<file path="src/rtl/mem_pkg.sv">
// Shared definitions for the RV32I byte-addressable data memory.
package mem_pkg;

  localparam logic [2:0] F3_B  = 3'd0;
  localparam logic [2:0] F3_H  = 3'd1;
  localparam logic [2:0] F3_W  = 3'd2;
  localparam logic [2:0] F3_BU = 3'd4;
  localparam logic [2:0] F3_HU = 3'd5;

  typedef enum logic {
    ST_CLEAR,
    ST_RUN
  } state_t;

endpackage

</file>
<file path="src/rtl/lsu_align.sv">
// Byte-lane alignment for RV32I accesses: store lane mask/replication or load lane select/extension.
// A zero lane_mask means the funct3/offset pair is illegal or misaligned for this access type.
module lsu_align
  import mem_pkg::*;
(
  input  logic        is_load,
  input  logic [2:0]  funct3,
  input  logic [1:0]  byte_off,
  input  logic [31:0] data_in,
  output logic [3:0]  lane_mask,
  output logic [31:0] data_out
);

  logic [31:0] shifted;

  always_comb begin
    // NOTE: every output gets a default before the case so no path can infer a latch.
    lane_mask = 4'b0000;
    data_out  = '0;
    shifted   = data_in >> {byte_off, 3'b000};
    case (funct3)
      F3_B: begin
        lane_mask = 4'b0001 << byte_off;
        data_out  = is_load ? {{24{shifted[7]}}, shifted[7:0]} : {4{data_in[7:0]}};
      end
      F3_BU: if (is_load) begin
        lane_mask = 4'b0001 << byte_off;
        data_out  = {24'h0, shifted[7:0]};
      end
      F3_H: if (!byte_off[0]) begin
        lane_mask = byte_off[1] ? 4'b1100 : 4'b0011;
        data_out  = is_load ? {{16{shifted[15]}}, shifted[15:0]} : {2{data_in[15:0]}};
      end
      F3_HU: if (is_load && !byte_off[0]) begin
        lane_mask = byte_off[1] ? 4'b1100 : 4'b0011;
        data_out  = {16'h0, shifted[15:0]};
      end
      F3_W: if (byte_off == 2'b00) begin
        lane_mask = 4'b1111;
        data_out  = data_in;
      end
      default: ;
    endcase
  end

endmodule

</file>
<file path="src/rtl/data_mem_lsu.sv">
// Byte-addressable RV32I data memory with registered load port, error detection
// and an optional post-reset zeroing sweep.
module data_mem_lsu
  import mem_pkg::*;
#(
  parameter int DEPTH_WORDS    = 64,
  parameter bit CLEAR_ON_RESET = 1'b1
) (
  input  logic        clk,
  input  logic        rst,
  output logic        ready,
  input  logic        req_valid,
  input  logic        req_we,
  input  logic [2:0]  req_funct3,
  input  logic [31:0] req_addr,
  input  logic [31:0] req_wdata,
  output logic        rsp_valid,
  output logic [31:0] rsp_rdata,
  output logic        rsp_err
);

  localparam int             AW       = $clog2(DEPTH_WORDS);
  localparam logic [AW-1:0]  LAST_IDX = AW'(DEPTH_WORDS - 1);

  state_t         state_q, state_d;
  logic [AW-1:0]  cnt_q;
  logic [31:0]    mem [DEPTH_WORDS];

  logic [AW-1:0]  idx;
  logic           oob, req_err, accept;
  logic [3:0]     st_mask, ld_mask;
  logic [31:0]    st_data, ld_data, rd_word;
  logic [2:0]     ld_f3_q;
  logic [1:0]     ld_off_q;

  assign ready  = (state_q == ST_RUN);
  assign idx    = req_addr[AW+1:2];
  assign oob    = |req_addr[31:AW+2];
  assign accept = req_valid && ready && !rst;
  assign req_err = oob || (st_mask == 4'b0000);

  lsu_align u_store_align (
    .is_load   (!req_we),
    .funct3    (req_funct3),
    .byte_off  (req_addr[1:0]),
    .data_in   (req_wdata),
    .lane_mask (st_mask),
    .data_out  (st_data)
  );

  lsu_align u_load_align (
    .is_load   (1'b1),
    .funct3    (ld_f3_q),
    .byte_off  (ld_off_q),
    .data_in   (rd_word),
    .lane_mask (ld_mask),
    .data_out  (ld_data)
  );

  // NOTE: sequential state uses non-blocking assignments so every flop samples pre-edge values.
  always_ff @(posedge clk) begin
    if (rst) begin
      state_q <= CLEAR_ON_RESET ? ST_CLEAR : ST_RUN;
      cnt_q   <= '0;
    end else begin
      state_q <= state_d;
      if (state_q == ST_CLEAR) cnt_q <= cnt_q + 1'b1;
    end
  end

  always_comb begin
    state_d = state_q;
    if (state_q == ST_CLEAR && cnt_q == LAST_IDX) state_d = ST_RUN;
  end

  // NOTE: the array and its read register carry no reset so they map onto block RAM;
  // zeroing is done by the sweep instead.
  always_ff @(posedge clk) begin
    if (state_q == ST_CLEAR) begin
      mem[cnt_q] <= '0;
    end else if (accept && req_we && !req_err) begin
      for (int b = 0; b < 4; b++)
        if (st_mask[b]) mem[idx][8*b +: 8] <= st_data[8*b +: 8];
    end
    if (accept && !req_we) rd_word <= mem[idx];
  end

  always_ff @(posedge clk) begin
    if (rst) begin
      rsp_valid <= 1'b0;
      rsp_err   <= 1'b0;
      ld_f3_q   <= '0;
      ld_off_q  <= '0;
    end else begin
      rsp_valid <= accept && (!req_we || req_err);
      rsp_err   <= accept && req_err;
      if (accept && !req_we) begin
        ld_f3_q  <= req_funct3;
        ld_off_q <= req_addr[1:0];
      end
    end
  end

  // Data is only driven for good loads; errors and idle cycles present zero.
  assign rsp_rdata = (rsp_valid && !rsp_err && ld_mask != 4'b0000) ? ld_data : '0;

endmodule

</file>
<file path="config.mk">
export PLATFORM = asap7
export DESIGN_NAME = data_mem_lsu
export DESIGN_NICKNAME = d
export VERILOG_FILES = /design/src/rtl/mem_pkg.sv /design/src/rtl/lsu_align.sv /design/src/rtl/data_mem_lsu.sv
export SDC_FILE = /design/constraint.sdc
export NUM_CORES = 2
export LEC_CHECK = 0
export BUFFER_PORTS_ARGS = -buffer_cell BUFx2_ASAP7_75t_R
export CAP_MARGIN = 20
export CORE_UTILIZATION = 53
export CORNER = TC
export CTS_CLUSTER_DIAMETER = 5
export DETAILED_ROUTE_END_ITERATION = 7
export GPL_ROUTABILITY_DRIVEN = 0
export PLACE_DENSITY = 0.71
export RECOVER_POWER = 25
export SYNTH_ARGS = -nofsm -noshare
export SYNTH_HDL_FRONTEND = slang
export SYNTH_HIERARCHICAL = 1
export SYNTH_MINIMUM_KEEP_SIZE = 0
export SYNTH_SLANG_ARGS = --single-unit
</file>
<file path="constraint.sdc">
# times in ps, capacitances in fF
create_clock -name clk -period 940 [get_ports clk]
set_input_delay 94 -clock clk [delete_from_list [all_inputs] [get_ports clk]]
set_output_delay 94 -clock clk [all_outputs]
set_load 5 [all_outputs]
</file>
# Yosys cells after proc, flatten, opt, wreduce, memory -nomap -nowiden
# Memory sizes are Yosys's and may differ from the RTL's. A register that Yosys moved wholly into a read port is not among the register bits.
# Cells that the tools add are included.
# word_totals
reg_bits	14
latchBits	0
ram_bits	2048
romBits	0
input_bits	71
out_inout_bits	35
wordCells	92
memories	1
# op_classes
n_addsub	1
n_mul	0
div	0
order_cmp	0
n_eq_ne	9
n_shift	4
n_mux	42
bitwise	1
reduce_logical	28
# mem_list
name	words	word_bits	read_ports	rd_clocked_by_memory_dff	wr	line_no	rtl
mem	64	32	1	1	1	data_mem_lsu.sv:27	logic [31:0] mem [DEPTH_WORDS];
# op_table
cell	count
case mux 32 bit (5 select lines)	2
two-way mux 32 bit	8
right shift 32 x 5 -> 16 bit	2
two-way mux 4 bit	9
two-way mux 16 bit	2
OR reduction 32 bit	1
OR reduction 24 bit	1
case mux 4 bit (5 select lines)	1
two-way mux 1 bit	17
equality test 3 bit, second input constant	4
case mux 4 bit (3 select lines)	1
logical AND 1 bit	11
two-way mux 8 bit	1
<< shifter 1 x 2 -> 4 bit, first input constant	2
adder 6 x 1 -> 6 bit, second input constant	1
equality test 3 x 1 -> 1 bit, second input constant	2
equality test 3 x 2 -> 1 bit, second input constant	2
equality test 6 bit, second input constant	1
logical NOT 3 bit	2
two-way mux 6 bit	1
logical NOT 1 bit	5
logical NOT 2 bit	2
logical NOT 4 bit	1
nonzero test 4 bit	1
other kinds (3)	5

# Logic depth before layout (Yosys ltp)
# depth
depth_word	13
depth_mapped	17

# Cells and area by module
# Netlist, hierarchy kept.
# modules_own_cells
module	n_inst	cells_per_inst	area_per_inst_um2	seq_area_each_um2
data_mem_lsu	1	11748	1508.943	610.610
lsu_align	2	178	17.190	0.000

# Worst setup path after synthesis
# No wires, ideal clock.
# synth_timing
path_kind	input port to flip-flop
startpoint	input port req_addr[0]
endpoint	memory mem[15][30]
setup_ps	21.3
arrival_time_ps	545.7
required_time_ps	918.7
path_slack_ps	372.9
cell_stages	17
cell_sequence	BUFx6f -> BUFx2 -> BUFx3 -> XOR2x2 -> AND2x2 -> AO21x1 -> NOR2x1 -> AO211x2 -> OR4x2 -> BUFx6f -> OR3x1 -> AO21x1 -> BUFx6f -> BUFx12f -> BUFx12f -> OR3x1 -> OAI21x1
# synth_via
elab_chain_len	13
elab_cells_between_ends	39
classes_between	shift (2); mux (29); reduce/logical (8)
# synth_lines
element	line_no	rtl
start: declaration	data_mem_lsu.sv:15	input logic [31:0] req_addr,
logical NOT 1 bit	--	
logical AND 1 bit	lsu_align.sv:34	F3_HU: if (is_load && !byte_off[0]) begin
two-way mux 4 bit	lsu_align.sv:34	
case mux 4 bit (5 select lines) *	lsu_align.sv:21	case (funct3)
named net st_mask[3]	data_mem_lsu.sv:31	logic [3:0] st_mask, ld_mask;
logical NOT 4 bit	data_mem_lsu.sv:40	assign req_err = oob || (st_mask == 4'b0000);
logical OR 1 bit	data_mem_lsu.sv:40	
logical NOT 1 bit	data_mem_lsu.sv:81	end else if (accept && req_we && !req_err) begin
logical AND 1 bit	data_mem_lsu.sv:81	
two-way mux 1 bit	data_mem_lsu.sv:81	
two-way mux 1 bit	data_mem_lsu.sv:79	if (state_q == ST_CLEAR) begin
two-way mux 1 bit (implied by the code)	data_mem_lsu.sv:83	if (st_mask[b]) mem[idx][8*b +: 8] <= st_data[8*b +: 8];
OR reduction 32 bit (no source line)	--	
two-way mux 32 bit (no source line) (tied with other cells)	--	
end: declaration	data_mem_lsu.sv:27	
# The timed path passes the listed nets; every way through them passes the cells marked *.

# Worst setup path after layout
# layout_timing
startpoint	input port req_addr[1]
endpoint	memory mem[37][1]
# layout_via
elab_chain_len	12
elab_cells_between_ends	40
classes_between	shift (2); mux (32); reduce/logical (6)
# layout_lines
element	line_no	rtl
logical NOT 2 bit (tied with other cells)	lsu_align.sv:38	F3_W: if (byte_off == 2'b00) begin
two-way mux 4 bit (on tied branches)	--	
case mux 4 bit (5 select lines) *	lsu_align.sv:21	
named net st_mask[3]	data_mem_lsu.sv:31	
logical NOT 4 bit	data_mem_lsu.sv:40	
logical OR 1 bit	data_mem_lsu.sv:40	
logical NOT 1 bit	data_mem_lsu.sv:81	
logical AND 1 bit	data_mem_lsu.sv:81	
two-way mux 1 bit	data_mem_lsu.sv:81	
two-way mux 1 bit	data_mem_lsu.sv:79	
two-way mux 1 bit (implied by the code)	data_mem_lsu.sv:83	
OR reduction 32 bit (no source line)	--	
two-way mux 32 bit (no source line) (tied with other cells)	--	
# Marks and branches as above.

==> flow_metrics.py <==
metrics = {
    "worst_setup_path": {
        "critical_path.endpoint_type": "register",
        "cp_data_arrival_time_ps": 975,
        "required_ps": 1051,
        "start_kind": "input pin",
        "crit_slowest_cell": "AND4x1",
        "crit_chain": "BUFx2, NOR2x1, AND3x1, AO21x1, NOR2x1, AOI211x1, AND4x1, OR3x1, AO21x1, BUFx2, NOR2x1, OA21x2",
        "timing_worst_setup_path_type": "in -> reg",
        "critical_path.max_fanout": 45,
        "max_stage_delay_ps": 162,
        "critPathMostFrequentCell": "NOR2x1",
        "reg2reg_depth": 8,
    },
    "clock_tree": {
        "cts_setup_buffers": 0,
        "post_cts_resized": 0,
        "cts.sinks": 2094,
        "cts_tree": "built",
        "h-tree-depth": 5,
        "clk_pin_slew_ps": 12,
        "clock_latency_ps": 127,
        "cts_root_buf": "BUFx16f",
        "cts_max_path_buffers": 4,
        "hold_buffers": 2,
        "cts_buffers": 288,
    },
    "logic_synthesis": {
        "avgSynthCellArea_um2": 0.128,
        "synth_area_mm2": 0.00154,
        "yosys.area.top_type": "DFFHQNx1",
        "synthCells": 12100,
        "syn-num-nets": 12200,
        "ys_seq_area_share_pct": 39.6,
        "synth.top_cell.area_share_pct": 39.6,
        "async_flop_share_pct": 0,
        "synth-main-ff-cell": "DFFHQNx1",
        "yosys_warnings": 34,
        "synth_area_leaders": "DFFHQNx1 40%, OR3x1 12%, OAI21x1 9.2%",
        "synth_cell_types": 48,
        "ys_ff_latch": 2094,
    },
    "route": {
        "vias": 117000,
        "drt_wl_total_mm": 43.5,
        "ant_nets": 0,
        "drc": 0,
        "vias_per_cell": 9.43,
        "drt_iter0_drc": 3318,
        "routedWlPerCell_um": 3.52,
        "first_pass_iters": 7,
    },
    "global_routing": {
        "grt_use_m2_pct": 36.5,
        "grt_use_m3_pct": 31.8,
        "top_usage_layer": "M2",
        "m4_usage_pct": 5.85,
        "grt_pass1_wl_mm": 61.8,
        "grt_start_max_net_pins": 132,
        "grt_pass1_vias": 99700,
        "grt_usage_pct": 15.8,
        "overflow": 0,
    },
    "final_layout": {
        "final_nets": 11600,
        "drive_gt1_share_pct": 30.1,
        "postLayoutCoreUtil_pct": 57.2,
        "syn2layout_area_growth_pct": 7.39,
        "n_antenna_cell": 0,
        "fin_area_mm2": 0.00166,
    },
    "worst_hold_path": {
        "min_path_cells": 4,
        "hold_class": "in -> reg",
    },
    "power_and_ir_drop": {
        "p_leak_uw": 1.71,
        "switchingPower_uw": 1780,
        "pwr-share-seq_pct": 33.8,
        "switching_share_pct": 20.7,
        "p_comb_share_pct": 7.2,
        "p_int_uw": 6830,
        "clkPwrFrac_pct": 59.0,
        "vdd_drop_max_uv": 2610,
        "power_density_mw_per_mm2": 5200,
    },
    "run_status": {
        "violations": "slew limit",
        "status": "finished with violations",
    },
    "sta": {
        "tightestPinTransition_ps": 503,
        "finalSetupTns_ps": 0,
        "fin_crit_ps": 863,
        "period_share_pct": 91.8,
        "fmax_ghz": 1.16,
        "finalMaxSlewViolations": 630,
        "relSlewSlack_pct": -57.2,
        "fin_skew_ps": 13.5,
        "hold_viol_final": 0,
        "setup_viol": 0,
        "rsz0062_at_grt": "no",
        "setup_ws_ps": 76.6,
    },
    "die": {
        "die_x_um": 56.0,
        "rows": 199,
        "initial_core_util_pct": 53.3,
        "io_pins": 106,
        "die-area_mm2": 0.00313,
        "core_mm2": 0.00290,
        "die_h_um": 56.0,
    },
    "placement": {
        "dpl_cell_area_mm2": 0.00150,
        "portBuffers": 105,
        "hpwl_mm": 25.7,
        "place_ws_ps": 139,
    },
    "flow_run": {
        "drv_cap": 0,
    },
}
==> metal layers <==
layer / vias to the layer above / wire length (um) / share of wire, %
M7: - / 0 / 0
M2: 64200 / 14200 / 33
M5: 38 / 1350 / 3.1
M3: 10300 / 20800 / 48
M1: 40800 / - / -
M4: 1111 / 7060 / 16
M6: 4 / 31 / 0.071
==> logic make-up (layout without fill, tap and decap cells) <==
family                 after synthesis  after routing  share of synthesized area, %
buffers and inverters             2230           1889                          9.50
AND/OR/NAND/NOR                   3916           3916                          23.2
other                                1              1                       0.00283
AO/OA/AOI/OAI                     3858           3858                          27.7
flip-flops                        2094           2094                          39.6
XOR/XNOR                             5              5                        0.0520
==> final cells by class <==
class / count / area, um^2
fillers: 13700 / 1240
clock buffers: 430 / 154
clock inverters: 93 / 13.1
flip-flops and latches: 2094 / 611
well taps: 599 / 17.5
tie cells: 1 / 0.0437
repair buffers: 330 / 33.8
multi-input cells: 7779 / 783
inverters: 1036 / 45.6
==> registers in the layout, summed over array words and instances, names as in the netlist <==
signal     cells
mem         2048
rd_word       32
cnt_q          6
ld_f3_q        3
ld_off_q       2
ready          1
rsp_err        1
rsp_valid      1
==> through the flow <==
| step | total power [uW] | hold WS (ps) | std cells |
|---|---|---|---|
| final | 8610 | 40.5 | 12400 |
| after global routing | 8740 | 25.9 | 12400 |
| after CTS | 8600 | 12.7 | 12400 |
| after detailed placement | 3580 | 50.9 | 11800 |
| after global placement | 3580 | 50.3 | 11800 |
| after floorplan | 3490 | 49.3 | 12100 |
==> worst max-delay path: cells and delay by family <==
family                 cells  cell delay, ps
buffers and inverters      2             162
AND/OR/NAND/NOR            6             437
AO/OA/AOI/OAI              4             256
==> worst paths after layout <==
kind,from,endpoint,slack (ps)
setup reg to reg,ready,mem[53][15],151
hold reg to reg,mem[5][15],mem[5][15],51
hold / removal,rst,ready,40
setup / recovery,req_addr[1],mem[37][1],77
==> synthesized netlist by cell type, types with 75 or more instances <==
cell / instances
AND2x2: 154
AND3x1: 118
AO21x1: 319
BUFx2: 950
BUFx3: 112
BUFx6f: 75
DFFHQNx1: 2094
INVx1: 1031
NAND2x1: 983
NOR2x1: 89
NOR2x2: 210
OA211x2: 1033
OA21x2: 1136
OAI21x1: 1213
OR2x2: 103
OR3x1: 2080
OR4x1: 117
==> power by group through the flow <==
stage               Clock, uW  Sequential, uW  Combinational [uW]
detailed placement          0            2980                 608
finish                   5090            2910                 622
floorplan                   0            2970                 524
CTS                      5080            2910                 611
global placement            0            2980                 603
global route             5190            2910                 639
==> layout by cell type, fill, tap and decap left out, drive strengths merged, types with 156 or more instances in the layout <==
cell type,count
OR3,2106
INV,1112
OAI21,1213
NAND2,983
OA21,1136
DFFHQN,2094
AO21,327
BUF,760
AND2,156
NOR2,299
OA211,1033
Power figures use the tool's default switching activity.
